==> src/rtl/cpu_rp2a03_apu_frame_counter_if.sv <==
// Bus between the APU frame sequencer and its host: CPU-cycle strobe,
// $4017 write, $4015 read, and the quarter/half/IRQ outputs.
interface cpu_rp2a03_apu_frame_counter_if;
    logic       cpu_cycle_i;
    logic       frame_counter_reg_wr_i;
    logic [7:0] frame_counter_wr_data_i;
    logic       status_reg_rd_i;
    logic       quarter_frame_o;
    logic       half_frame_o;
    logic       frame_irq_o;

    modport master (
        output cpu_cycle_i,
        output frame_counter_reg_wr_i,
        output frame_counter_wr_data_i,
        output status_reg_rd_i,
        input  quarter_frame_o,
        input  half_frame_o,
        input  frame_irq_o
    );

    modport slave (
        input  cpu_cycle_i,
        input  frame_counter_reg_wr_i,
        input  frame_counter_wr_data_i,
        input  status_reg_rd_i,
        output quarter_frame_o,
        output half_frame_o,
        output frame_irq_o
    );
endinterface

==> src/rtl/cpu_rp2a03_apu_frame_counter.sv <==
// RP2A03 APU frame counter: 4-step / 5-step sequencer producing quarter- and
// half-frame clock pulses and the frame IRQ flag, with the $4017 reset delay.
module cpu_rp2a03_apu_frame_counter (
    input  logic                                clk_i,
    input  logic                                rst_n_i,
    cpu_rp2a03_apu_frame_counter_if.slave       fc_if
);
    localparam logic [15:0] CNT_Q1     = 16'd7457;
    localparam logic [15:0] CNT_H1     = 16'd14913;
    localparam logic [15:0] CNT_Q3     = 16'd22371;
    localparam logic [15:0] CNT_IRQ_LO = 16'd29828;
    localparam logic [15:0] CNT_4_H2   = 16'd29829;
    localparam logic [15:0] CNT_4_END  = 16'd29830;
    localparam logic [15:0] CNT_5_H2   = 16'd37281;
    localparam logic [15:0] CNT_5_END  = 16'd37282;

    logic [15:0] cnt_q, cnt_d;
    logic        mode_q, mode_d;
    logic        inhibit_q, inhibit_d;
    logic        irq_q, irq_d;
    logic        delay_armed_q, delay_armed_d;
    logic [1:0]  delay_q, delay_d;
    logic        quarter_q, quarter_d;
    logic        half_q, half_d;

    logic strobe, wr, rd;
    logic q_evt, h_evt, irq_evt, seq_end, expire, inhibit_eff, irq_set;
    logic wr_data_unused;

    assign strobe = fc_if.cpu_cycle_i;
    assign wr     = fc_if.frame_counter_reg_wr_i;
    assign rd     = fc_if.status_reg_rd_i;
    assign wr_data_unused = ^fc_if.frame_counter_wr_data_i[5:0];

    // Event decode from the current count; the ">=" end test also pulls the
    // count back in range after a 5-step -> 4-step mode switch.
    assign q_evt   = (cnt_q == CNT_Q1) || (cnt_q == CNT_Q3);
    assign h_evt   = (cnt_q == CNT_H1) || (!mode_q && cnt_q == CNT_4_H2) ||
                     (mode_q && cnt_q == CNT_5_H2);
    assign irq_evt = !mode_q && (cnt_q >= CNT_IRQ_LO) && (cnt_q <= CNT_4_END);
    assign seq_end = mode_q ? (cnt_q >= CNT_5_END) : (cnt_q >= CNT_4_END);

    // A write on the expiring strobe restarts the delay instead of expiring it.
    assign expire      = strobe && delay_armed_q && (delay_q == 2'd1) && !wr;
    assign inhibit_eff = wr ? fc_if.frame_counter_wr_data_i[6] : inhibit_q;

    always_comb begin
        cnt_d         = cnt_q;
        mode_d        = mode_q;
        inhibit_d     = inhibit_q;
        irq_d         = irq_q;
        delay_armed_d = delay_armed_q;
        delay_d       = delay_q;
        quarter_d     = 1'b0;
        half_d        = 1'b0;
        irq_set       = 1'b0;

        if (strobe) begin
            if (expire) begin
                cnt_d         = 16'd0;
                delay_armed_d = 1'b0;
                quarter_d     = mode_q;
                half_d        = mode_q;
            end else begin
                cnt_d     = seq_end ? 16'd0 : cnt_q + 16'd1;
                quarter_d = q_evt || h_evt;
                half_d    = h_evt;
                irq_set   = irq_evt;
                if (delay_armed_q) begin
                    delay_d = delay_q - 2'd1;
                end
            end
        end

        if (wr && fc_if.frame_counter_wr_data_i[6]) begin
            irq_d = 1'b0;
        end else if (irq_set && !inhibit_eff) begin
            irq_d = 1'b1;
        end else if (rd) begin
            irq_d = 1'b0;
        end

        if (wr) begin
            mode_d        = fc_if.frame_counter_wr_data_i[7];
            inhibit_d     = fc_if.frame_counter_wr_data_i[6];
            delay_armed_d = 1'b1;
            delay_d       = 2'd3;
        end
    end

    always_ff @(posedge clk_i) begin
        if (!rst_n_i) begin
            cnt_q         <= 16'd0;
            mode_q        <= 1'b0;
            inhibit_q     <= 1'b0;
            irq_q         <= 1'b0;
            delay_armed_q <= 1'b0;
            delay_q       <= 2'd0;
            quarter_q     <= 1'b0;
            half_q        <= 1'b0;
        end else begin
            cnt_q         <= cnt_d;
            mode_q        <= mode_d;
            inhibit_q     <= inhibit_d;
            irq_q         <= irq_d;
            delay_armed_q <= delay_armed_d;
            delay_q       <= delay_d;
            quarter_q     <= quarter_d;
            half_q        <= half_d;
        end
    end

    assign fc_if.quarter_frame_o = quarter_q;
    assign fc_if.half_frame_o    = half_q;
    assign fc_if.frame_irq_o     = irq_q;
endmodule

==> src/flat_wrapper.sv <==
// flat-port wrapper written by rule: the top's interface ports become plain ports
module cpu_rp2a03_apu_frame_counter_flat 
  (clk_i, rst_n_i, fc_if_cpu_cycle_i, fc_if_frame_counter_reg_wr_i, fc_if_frame_counter_wr_data_i, fc_if_status_reg_rd_i, fc_if_quarter_frame_o, fc_if_half_frame_o, fc_if_frame_irq_o);
  cpu_rp2a03_apu_frame_counter_if fc_if_i ();
  input  logic clk_i;
  input  logic rst_n_i;
  input wire logic [$bits(fc_if_i.cpu_cycle_i)-1:0] fc_if_cpu_cycle_i;
  input wire logic [$bits(fc_if_i.frame_counter_reg_wr_i)-1:0] fc_if_frame_counter_reg_wr_i;
  input wire logic [$bits(fc_if_i.frame_counter_wr_data_i)-1:0] fc_if_frame_counter_wr_data_i;
  input wire logic [$bits(fc_if_i.status_reg_rd_i)-1:0] fc_if_status_reg_rd_i;
  output wire logic [$bits(fc_if_i.quarter_frame_o)-1:0] fc_if_quarter_frame_o;
  output wire logic [$bits(fc_if_i.half_frame_o)-1:0] fc_if_half_frame_o;
  output wire logic [$bits(fc_if_i.frame_irq_o)-1:0] fc_if_frame_irq_o;
  assign fc_if_i.cpu_cycle_i = fc_if_cpu_cycle_i;
  assign fc_if_i.frame_counter_reg_wr_i = fc_if_frame_counter_reg_wr_i;
  assign fc_if_i.frame_counter_wr_data_i = fc_if_frame_counter_wr_data_i;
  assign fc_if_i.status_reg_rd_i = fc_if_status_reg_rd_i;
  assign fc_if_quarter_frame_o = fc_if_i.quarter_frame_o;
  assign fc_if_half_frame_o = fc_if_i.half_frame_o;
  assign fc_if_frame_irq_o = fc_if_i.frame_irq_o;
  cpu_rp2a03_apu_frame_counter u_core (.clk_i(clk_i), .rst_n_i(rst_n_i), .fc_if(fc_if_i));
endmodule
==> config.mk <==
export PLATFORM = ihp-sg13g2
export DESIGN_NAME = cpu_rp2a03_apu_frame_counter_flat
export DESIGN_NICKNAME = d
export VERILOG_FILES = /design/src/rtl/cpu_rp2a03_apu_frame_counter_if.sv /design/src/rtl/cpu_rp2a03_apu_frame_counter.sv /design/src/flat_wrapper.sv
export SDC_FILE = /design/constraint.sdc
export NUM_CORES = 1
export LEC_CHECK = 0
export BUFFER_PORTS_ARGS = -buffer_cell sg13g2_buf_2
export CAP_MARGIN = 20
export CORE_ASPECT_RATIO = 0.9
export CORE_MARGIN = 30
export CORE_UTILIZATION = 55
export CTS_BUF_LIST = sg13g2_buf_8
export CTS_CLUSTER_DIAMETER = 60
export CTS_CLUSTER_SIZE = 7
export DETAILED_ROUTE_END_ITERATION = 7
export GPL_TIMING_DRIVEN = 0
export PLACE_DENSITY = 0.89
export SETUP_SLACK_MARGIN = 0.05
export SYNTH_ARGS = -nofsm -noshare
export SYNTH_HDL_FRONTEND = slang
export SYNTH_SLANG_ARGS = --single-unit
==> constraint.sdc <==
create_clock -name clk_i -period 1.4 [get_ports clk_i]
set_input_delay 0.21 -clock clk_i [delete_from_list [all_inputs] [get_ports clk_i]]
set_output_delay 0.21 -clock clk_i [all_outputs]
set_load 0.01 [all_outputs]
==> metrics.txt, run 1 <==
Worst-Skew Late Latency 0.14 ns; r2r startpoint u_core.cnt_q[6]; H-tree Lvls 2; routed wl Metal3 2.037 mm; worst slack, placed -0.4608 ns; initial antenna violation count 0; residual DRC count 0; DRT Pass-1 Iters 4; FF+latch count, synth 24; total of max-cap violations 0; diode count 0; DRT iter0 DRCs 98; Yosys top cell area share 0.4411; final core occ 0.6966; RSZ-0062 raised after global routing yes; Hold WC Path Type in2reg; GRT Total Usage 0.04087; Die Wd 133.4 um; critical path's top delay family simple AND/OR/NAND/NOR gates; Reg-to-Reg End u_core.cnt_q[10]; Setup Skew 0.001156 ns; reg-to-reg setup timing slack 0.1 ns; Post-synth top cells dfrbpq_1, nand2_1, nor2_1, a21oi_1, inv_1; Max Root-Sink Buffers 2; Seq/Total Area, Yosys 0.4411; Fillers 213; Unique masters post-synth 31; Avg Synthesized Cell Area 15.59 um^2; via count 1362; Leak 0.1094 uW; Hold Fails Final Rpt 0; count leader, synth dfrbpq_1; Die Span Y 126.0 um; Max Fclk 766.3 MHz; hold path depth 3; I/O pins 16; post-synth top area cell dfrbpq_1; crit path time final 1.305 ns; WL/cell 21.72 um; Post-Syn Area 0.002665 mm^2; Initial Util 0.5685; Max stage delay on crit path 0.26 ns; Tap Count 0; pin count of the biggest net entering global routing 9; Buf/Inv on CP 2; Critical Path RT 1.42 ns; global placer's final weighted congestion 0.4863; Die ar. 0.01681 mm^2; final setup margin 0.09508 ns; vias in the first global route 1225; routed wl Metal4 401 um; CTS tree built; core box area 0.004688 mm^2; vias per cell 5.948; Total Wirelength 4.974 mm; CP startpoint kind primary input; proportion of layout cells with a drive suffix above 1 0.2314; number of synthesis warnings 1; CTS root buf buf_8; first-pass GRT wire length 7.689 mm; nets@finish 244; input/output buffers 8; Most used DFF post-synth dfrbpq_1; ratio of final minimum period to clock period 0.9321; placement row count 17; outcome complete, no violations; CP endpoint kind flop; Worst-Margin Slew 0.2258 ns; Detail Placement HPWL 3.456 mm; Synth area leaders dfrbpq_1, nand2_1, xnor2_1; Slew HR 0.9099; Hold Path Origin fc_if_cpu_cycle_i; Layout area overhead 22.53%; CP max-delay cell nor4_2; Hold Path End u_core.fc_if.half_frame_o; Placed Cells 205; # clock sinks 24; Pwr Density 445.8 mW/mm^2; Antenna Nets Post-Route 0; final setup fails 0; Overflow after GRT 0; Syn Inst Count 171; Max Fanout on Critical Path 8; Arrival @ worst endpoint 1.32 ns; Max VDD drop 5.340 mV; Reg clk slew, reported paths 0.03 ns; Finished Layout Cells 229; max-fanout violation count 0; DR top layer Metal4; critical-path cell list buf_8 > buf_2 > and4_2 > nand3_1 > nor4_2 > nand2b_2 > or2_1 > a21oi_2; R2R depth 11; Slew Limit Fails 0; Metal2 wire length 2.535 mm; crit path kind in2reg; CTS buffer count 5
==> report_power, final <==
part           total, uW  internal [uW]  switching (uW)
registers            960            948            12.5
logic               73.6           32.2            41.3
clock network        422            263             159
==> worst register-to-register path, delay by kind of cell, from the launching register on <==
family | cells | stage delay (ns)
compound gates | 1 | 0.06
buf+inv | 5 | 0.42
flops | 1 | 0.18
simple gates | 5 | 0.52
==> state kept, by name, summed over array words and instances, names as in the netlist <==
signal and count:
u_core.cnt_q 16, u_core.delay_armed_q 1, u_core.delay_q 2, u_core.fc_if.frame_irq_o 1
u_core.fc_if.half_frame_o 1, u_core.fc_if.quarter_frame_o 1, u_core.inhibit_q 1, u_core.mode_q 1
==> per-stage QoR <==
step	hold slack (ns)	setup TNS, ns	total power (uW)	area (um^2)
6_report	0.2305	0	1456	3266
3_3_place_gp	0.2975	-0.4923	1025	2905
5_1_grt	0.2238	0	1494	3266
4_1_cts	0.2264	0	1463	3126
2_1_floorplan	0.2943	0	1008	2832
3_5_place_dp	0.3111	-4.235	1030	2927
==> layout make-up <==
type / instances / area (um^2) / share of cell area
flip-flops and latches: 24 / 1190 / 0.3644
repair buffers: 30 / 268.5 / 0.08222
inverters: 11 / 59.88 / 0.01833
clock buffers: 5 / 117.9 / 0.03611
multi-input cells: 132 / 1384 / 0.4239
plain buffers: 3 / 70.76 / 0.02167
tie cells: 24 / 174.2 / 0.05333
==> metal layers <==
metal   vias to the layer above  global-route usage
Metal5                        -                   0
Metal4                        0            0.001096
Metal3                       80             0.06034
Metal2                      582              0.1074
Metal1                      700                   -
==> placed cells by master, fill, tap and decap left out, types with 3 or more instances in the layout <==
master	count
nor3_2	3
nand2_2	4
dfrbpq_2	8
buf_2	10
xor2_1	5
nand2_1	16
tiehi	24
nor4_2	3
o21ai_1	8
and2_1	6
inv_1	11
buf_1	18
a21oi_1	11
xnor2_1	8
buf_8	10
nor2_2	11
nand4_1	6
nor3_1	6
nand2b_1	3
nand3_1	8
nor4_1	4
or2_1	4
dfrbpq_1	16
nor2_1	12
==> worst max-delay path by stage <==
stage / startpoint / endpoint / cells after the start
detailed placement: fc_if_cpu_cycle_i / u_core.cnt_q[10] / 10
global placement: fc_if_frame_counter_reg_wr_i / u_core.cnt_q[12] / 7
CTS: u_core.cnt_q[6] / u_core.cnt_q[10] / 11
floorplan: u_core.cnt_q[10] / u_core.cnt_q[12] / 7
global route: fc_if_cpu_cycle_i / u_core.cnt_q[15] / 8
finish: fc_if_cpu_cycle_i / u_core.cnt_q[15] / 8
==> logic make-up after synthesis <==
| family | synth area share |
|---|---|
| AO/OA/AOI/OAI | 0.08847 |
| XOR/XNOR | 0.07080 |
| buffers and inverters | 0.04901 |
| flip-flops | 0.4411 |
| multiplexers | 0.006808 |
| other | 0.002723 |
| AND/OR/NAND/NOR | 0.3411 |
==> what timing repair did <==
item                                    in CTS  in global routing
endpoints found under the setup margin      13                 15
gates resized for setup                      8                 12
hold endpoints to repair                     0                  0
cloned                                       0                  0
setup buffers                                7                 12
hold buffers                                 0                  0
pin swaps                                    6                  8
Note: power is estimated with default switching activity, not from simulation.
==> run 2, diff against run 1 <==
--- a/config.mk
+++ b/config.mk
@@ -10,7 +10,6 @@
 export CORE_ASPECT_RATIO = 0.9
 export CORE_MARGIN = 30
 export CORE_UTILIZATION = 55
-export CTS_BUF_LIST = sg13g2_buf_8
 export CTS_CLUSTER_DIAMETER = 60
 export CTS_CLUSTER_SIZE = 7
 export DETAILED_ROUTE_END_ITERATION = 7
==> run 2 against run 1 <==
  * Sequential share of layout area is 0.24 points higher
  * Core utilization is 0.66 points lower
  * Clock power is 35% lower
  * Final cell count stayed put
  * Die area stayed put
  * Critical path depth stayed put
  * First-iteration DRC count is 4.1% lower
  * Sequential cell count stayed put
  * Non-clock buffer count stayed put
  * Critical path type is now reg2reg
==> metrics.txt, run 2 (same netlist as run 1, synthesis figures left out) <==
Hold WC Path Type in2reg (unchanged); Total Wirelength 5.014 mm (was 4.974 mm); Most Frequent Cell on Critical Path or4_1; Max Fclk 753.6 MHz (was 766.3 MHz); biggest regs u_core.cnt_q: 16 flops, u_core.delay_q: 2 flops (unchanged); critical-path cell list or4_1 > or4_1 > and4_2 > o21ai_1 > buf_2 > buf_8 > buf_4 > nor2_2 (was buf_8 > buf_2 > and4_2 > nand3_1 > nor4_2 > nand2b_2 > or2_1 > a21oi_2); vias per cell 6.157 (was 5.948); Largest register FFs 16 (unchanged); Hold Fails Final Rpt 0 (unchanged); max-fanout violation count 0 (unchanged); Reg clk slew, reported paths 0.04 ns (was 0.03 ns); residual DRC count 0 (unchanged); Critical path origin u_core.cnt_q[9] (was fc_if_cpu_cycle_i); Final Power 1312 uW (was 1456 uW); crit path kind reg2reg (was in2reg); Reg-to-Reg End u_core.cnt_q[12] (was u_core.cnt_q[10]); Max Fanout on Critical Path 8 (unchanged); reg-to-reg setup timing slack 0.07 ns (was 0.1 ns); CP startpoint kind flop (was primary input); most flop-heavy register u_core.cnt_q (unchanged); Hold Path Origin fc_if_cpu_cycle_i (unchanged); via count 1410 (was 1362); worst slack, placed -0.4608 ns (unchanged); Buf/Inv on CP 3 (was 2); RSZ-0062 raised after global routing no (was yes); final setup margin 0.07306 ns (was 0.09508 ns); Worst-Skew Late Latency 0.20 ns (was 0.14 ns); H-tree Lvls 2 (unchanged); Die Wd 133.4 um (unchanged); core box area 0.004688 mm^2 (unchanged); Hold Buf Count CTS 0 (unchanged); CTS tree built (unchanged); Pwr Density 405.6 mW/mm^2 (was 445.8 mW/mm^2); Die ar. 0.01681 mm^2 (unchanged); Setup Skew 0.002451 ns (was 0.001156 ns); # clock sinks 24 (unchanged); Overflow after GRT 0 (unchanged); crit path time final 1.327 ns (was 1.305 ns); total of max-cap violations 0 (unchanged); Layout area overhead 21.38% (was 22.53%); Arrival @ worst endpoint 1.41 ns (was 1.32 ns); diode count 0 (unchanged); Tap Count 0 (unchanged); WL/cell 21.90 um (was 21.72 um); outcome complete, no violations (unchanged); first-pass GRT wire length 7.624 mm (was 7.689 mm); Critical Path RT 1.48 ns (was 1.42 ns); critical path's top delay family simple AND/OR/NAND/NOR gates (unchanged); input/output buffers 8 (unchanged); hold path depth 3 (unchanged); I/O pins 16 (unchanged); Hold WS 0.1763 ns (was 0.2305 ns); R2R depth 8 (was 11); GRT Total Usage 0.04021 (was 0.04087); Fillers 232 (was 213); r2r startpoint u_core.cnt_q[9] (was u_core.cnt_q[6]); ratio of final minimum period to clock period 0.9478 (was 0.9321); Slew HR 0.8997 (was 0.9099); most common cell after layout, fill and taps aside tiehi (unchanged); final instance area 0.003235 mm^2 (was 0.003266 mm^2); DRT iter0 DRCs 94 (was 98); routed wl Metal3 2.011 mm (was 2.037 mm); dpl cell area 0.002927 mm^2 (unchanged); nets@finish 244 (unchanged); proportion of layout cells with a drive suffix above 1 0.2227 (was 0.2314); CP endpoint kind flop (unchanged); Worst-Margin Slew 0.2514 ns (was 0.2258 ns); Metal2 wire length 2.478 mm (was 2.535 mm); Max stage delay on crit path 0.26 ns (about the same); initial antenna violation count 0 (unchanged); Max VDD drop 2.126 mV (was 5.340 mV); global placer's final weighted congestion 0.4863 (unchanged); Max Root-Sink Buffers 2 (unchanged); vias in the first global route 1231 (was 1225); pin count of the biggest net entering global routing 9 (unchanged); Initial Util 0.5685 (unchanged); DRT Pass-1 Iters 4 (unchanged); final setup fails 0 (unchanged); CP max-delay cell dfrbpq_1 (was nor4_2); CTS buffer count 5 (unchanged); Hold Path End u_core.fc_if.half_frame_o (unchanged); CTS root buf buf_4 (was buf_8); Detail Placement HPWL 3.456 mm (unchanged); routed wl Metal4 506 um (was 401 um); final setup TNS 0 ns (unchanged); Leak 0.1071 uW (was 0.1094 uW); Slew Limit Fails 0 (unchanged); Antenna Nets Post-Route 0 (unchanged); placement row count 17 (unchanged); Die Span Y 126.0 um (unchanged); most frequent cells in the layout tiehi, dfrbpq_1, buf_1 (was tiehi, buf_1, nand2_1, dfrbpq_1, nor2_1)
## run 2: how the worst max path moves through the flow
stage,endpoint,depth (start not counted)
finish,u_core.cnt_q[12],8
global route,u_core.cnt_q[12],9
CTS,u_core.cnt_q[10],11
detailed placement,u_core.cnt_q[10],10
global placement,u_core.cnt_q[12],7
floorplan,u_core.cnt_q[12],7
## run 2: report_power, final
group,total (uW),internal [uW],switching (uW)
sequential,954,944,10.3
clock,273,132,141
combinational,85.1,39.2,45.9
## run 2: final cells by class
| type | instances | area [um^2] | share of cell area |
|---|---|---|---|
| clock buffer | 5 | 72.58 | 0.02243 |
| multi-input combinational | 132 | 1373 | 0.4246 |
| inverter | 11 | 59.88 | 0.01851 |
| buffer | 3 | 70.76 | 0.02187 |
| sequential | 24 | 1187 | 0.3668 |
| tie | 24 | 174.2 | 0.05384 |
| timing repair buffer | 30 | 297.6 | 0.09198 |
## run 2: what timing repair did
| action | 4_1_cts | 5_1_grt |
|---|---|---|
| setup buffers | 6 | 13 |
| resized for setup | 9 | 9 |
| pin swaps | 5 | 8 |
| setup endpoints to repair | 13 | 13 |
## run 2: worst min-delay path: stages
cell     delay, ns
buf_8         0.06
nand2_1       0.03
a21oi_1       0.04
## run 2: routing by layer
layer | GRT usage | up-vias | part of all wire
Metal1 | - | 699 | -
Metal4 | 0.001096 | 4 | 0.10
Metal3 | 0.05971 | 117 | 0.40
Metal5 | 0 | - | 0.0036
Metal2 | 0.1052 | 590 | 0.49
## run 2: stage by stage
stage               std cells  utilization
finish                    229       0.6900
global route              229       0.6900
CTS                       216       0.6560
detailed placement        205       0.6242
global placement          202       0.6196
floorplan                 194            -
==> run 3, diff against run 2 <==
--- a/config.mk
+++ b/config.mk
@@ -13,9 +13,12 @@
 export CTS_CLUSTER_DIAMETER = 60
 export CTS_CLUSTER_SIZE = 7
 export DETAILED_ROUTE_END_ITERATION = 7
+export GPL_ROUTABILITY_DRIVEN = 0
 export GPL_TIMING_DRIVEN = 0
 export PLACE_DENSITY = 0.89
+export REMOVE_ABC_BUFFERS = 1
 export SETUP_SLACK_MARGIN = 0.05
 export SYNTH_ARGS = -nofsm -noshare
 export SYNTH_HDL_FRONTEND = slang
 export SYNTH_SLANG_ARGS = --single-unit
+export TNS_END_PERCENT = 50
==> run 3 against run 2 <==
  * Cell area is 4.9% lower
  * Fmax is 2.2% higher
  * Sequential cell count unchanged
  * Combinational power is 25% lower
  * Largest power group unchanged
  * Critical path depth unchanged
  * Clock power decreased by 2%
  * Critical path type is now in2reg
  * Critical endpoint is now u_core.cnt_q[15]
==> metrics.txt, run 3 (same netlist as run 1, synthesis figures left out) <==
outcome complete, no violations (unchanged); most flop-heavy register u_core.cnt_q (unchanged); Hold Buf Count CTS 0 (unchanged); final instance area 0.003077 mm^2 (was 0.003235 mm^2); Leak 0.1156 uW (was 0.1071 uW); pin count of the biggest net entering global routing 9 (unchanged); Max Fclk 770.4 MHz (was 753.6 MHz); vias per cell 6.046 (was 6.157); max-fanout violation count 0 (unchanged); CP startpoint kind primary input (was flop); # clock sinks 24 (unchanged); Setup Skew 0.003684 ns (was 0.002451 ns); core box area 0.004688 mm^2 (unchanged); Hold WC Path Type in2reg (unchanged); Reg clk slew, reported paths 0.04 ns (about the same); CTS root buf buf_4 (unchanged); Switch Pwr 186.3 uW (was 197.7 uW); Tap Count 0 (unchanged); combinational share of power 0.050 (was 0.065); Detail Placement HPWL 3.439 mm (was 3.456 mm); Reg-to-Reg End u_core.cnt_q[15] (was u_core.cnt_q[12]); DRT Pass-1 Iters 4 (unchanged); first-pass GRT wire length 7.286 mm (was 7.624 mm); Total Wirelength 4.734 mm (was 5.014 mm); RSZ-0062 raised after global routing no (unchanged); Critical Path RT 1.47 ns (was 1.48 ns); crit path time final 1.298 ns (was 1.327 ns); dpl cell area 0.002872 mm^2 (was 0.002927 mm^2); DRT iter0 DRCs 123 (was 94); final setup TNS 0 ns (unchanged); most common cell after layout, fill and taps aside tiehi (unchanged); Placed Cells 204 (was 205); placement row count 17 (unchanged); proportion of layout cells with a drive suffix above 1 0.2339 (was 0.2227); Sw Share 0.1446 (was 0.1506); CTS buffer count 5 (unchanged); Slew HR 0.8855 (was 0.8997); Hold WS 0.1762 ns (was 0.1763 ns); Max Root-Sink Buffers 2 (unchanged); vias in the first global route 1245 (was 1231); reg-to-reg setup timing slack 0.10 ns (was 0.07 ns); most frequent cells in the layout tiehi, nand2_1, dfrbpq_1 (was tiehi, dfrbpq_1, buf_1); Critical path origin fc_if_cpu_cycle_i (was u_core.cnt_q[9]); final setup fails 0 (unchanged); Slew Limit Fails 0 (unchanged); Die ar. 0.01681 mm^2 (unchanged); Antenna Nets Post-Route 0 (unchanged); residual DRC count 0 (unchanged); Largest register FFs 16 (unchanged); Pwr Density 418.6 mW/mm^2 (was 405.6 mW/mm^2); Worst-Skew Late Latency 0.19 ns (was 0.20 ns); sequential share of power 0.743 (was 0.727); Max VDD drop 3.603 mV (was 2.126 mV); Die Span Y 126.0 um (unchanged); CTS tree built (unchanged); H-tree Lvls 2 (unchanged); Worst-Margin Slew 0.2872 ns (was 0.2514 ns); nets@finish 233 (was 244); via count 1318 (was 1410); Hold Fails Final Rpt 0 (unchanged); total of max-cap violations 0 (unchanged); Arrival @ worst endpoint 1.37 ns (was 1.41 ns); Max Fanout on Critical Path 8 (unchanged); final setup margin 0.1019 ns (was 0.07306 ns); Overflow after GRT 0 (unchanged); Die Wd 133.4 um (unchanged); R2R depth 6 (was 8); Layout area overhead 15.45% (was 21.38%); Finished Layout Cells 218 (was 229); r2r startpoint u_core.cnt_q[2] (was u_core.cnt_q[9]); CP endpoint kind flop (unchanged); biggest regs u_core.cnt_q: 16 flops, u_core.delay_q: 2 flops (unchanged); WL/cell 21.72 um (was 21.90 um); Initial Util 0.5685 (unchanged); input/output buffers 9 (was 8); Worst Setup EP u_core.cnt_q[15] (was u_core.cnt_q[12]); Pint 1102 uW (was 1114 uW); ratio of final minimum period to clock period 0.9272 (was 0.9478); worst slack, placed -0.1051 ns (was -0.4608 ns); crit path kind in2reg (was reg2reg); I/O pins 16 (unchanged); clock share of power 0.208 (about the same); GRT Total Usage 0.03781 (was 0.04021); initial antenna violation count 0 (unchanged); diode count 0 (unchanged)
-- run 3: cell count changes in the layout (fill, tap and decap cells not counted), moves of 2 or more --
cell | before | now
buf_1 | 17 | 9
nor3_1 | 6 | 8
buf_4 | 6 | 8
dfrbpq_1 | 18 | 14
dfrbpq_2 | 6 | 10
nor3_2 | 3 | 1
buf_8 | 4 | 1
-- run 3: power by group through the flow --
stage / combinational, uW / sequential (uW) / clock [uW]
6_report: 64.0 / 957 / 267
5_1_grt: 71.1 / 956 / 297
4_1_cts: 59.3 / 953 / 274
3_5_place_dp: 58.6 / 964 / 0
3_3_place_gp: 55.2 / 964 / 0
2_1_floorplan: 39.1 / 961 / 0
-- run 3: metrics by stage --
stage	total power, uW	utilization
detailed placement	1023	0.6126
finish	1288	0.6563
floorplan	1000	-
CTS	1286	0.6285
global placement	1019	0.6064
global route	1324	0.6563
-- run 3: what timing repair did --
action,in CTS,in global routing
pin swaps,0,5
endpoints found under the setup margin,10,14
setup buffers,0,9
resized for setup,1,18
-- run 3: worst min path at each step --
stage | from | end | depth (start not counted)
final | fc_if_frame_counter_wr_data_i[6] | u_core.fc_if.frame_irq_o | 2
after global routing | fc_if_frame_counter_wr_data_i[6] | u_core.fc_if.frame_irq_o | 2
after CTS | fc_if_frame_counter_wr_data_i[6] | u_core.fc_if.frame_irq_o | 2
after detailed placement | u_core.fc_if.frame_irq_o | u_core.fc_if.frame_irq_o | 2
after global placement | u_core.fc_if.frame_irq_o | u_core.fc_if.frame_irq_o | 2
after floorplan | fc_if_frame_counter_reg_wr_i | u_core.fc_if.frame_irq_o | 1
-- run 3: worst max-delay path, stage by stage --
cell and delay [ns]:
buf_2 0.07, buf_1 0.15, and4_2 0.24, nand3_1 0.18, nor4_2 0.24, nand2b_2 0.09
or2_1 0.12, a21oi_2 0.07
-- run 3: final cells by class --
cell class,count,area (um^2)
Multi-Input combinational cell,132,1363
Fill cell,236,1611
Timing Repair Buffer,22,214.1
Tie cell,24,174.2
Sequential cell,24,1194
Clock buffer,5,72.58
Inverter,11,59.88
-- run 3: layer usage --
layer / wire (um) / part of all wire / track usage
Metal4: 320 / 0.068 / 0
Metal3: 1747 / 0.37 / 0.05293
Metal2: 2665 / 0.56 / 0.1041
Metal5: 0 / 0 / 0
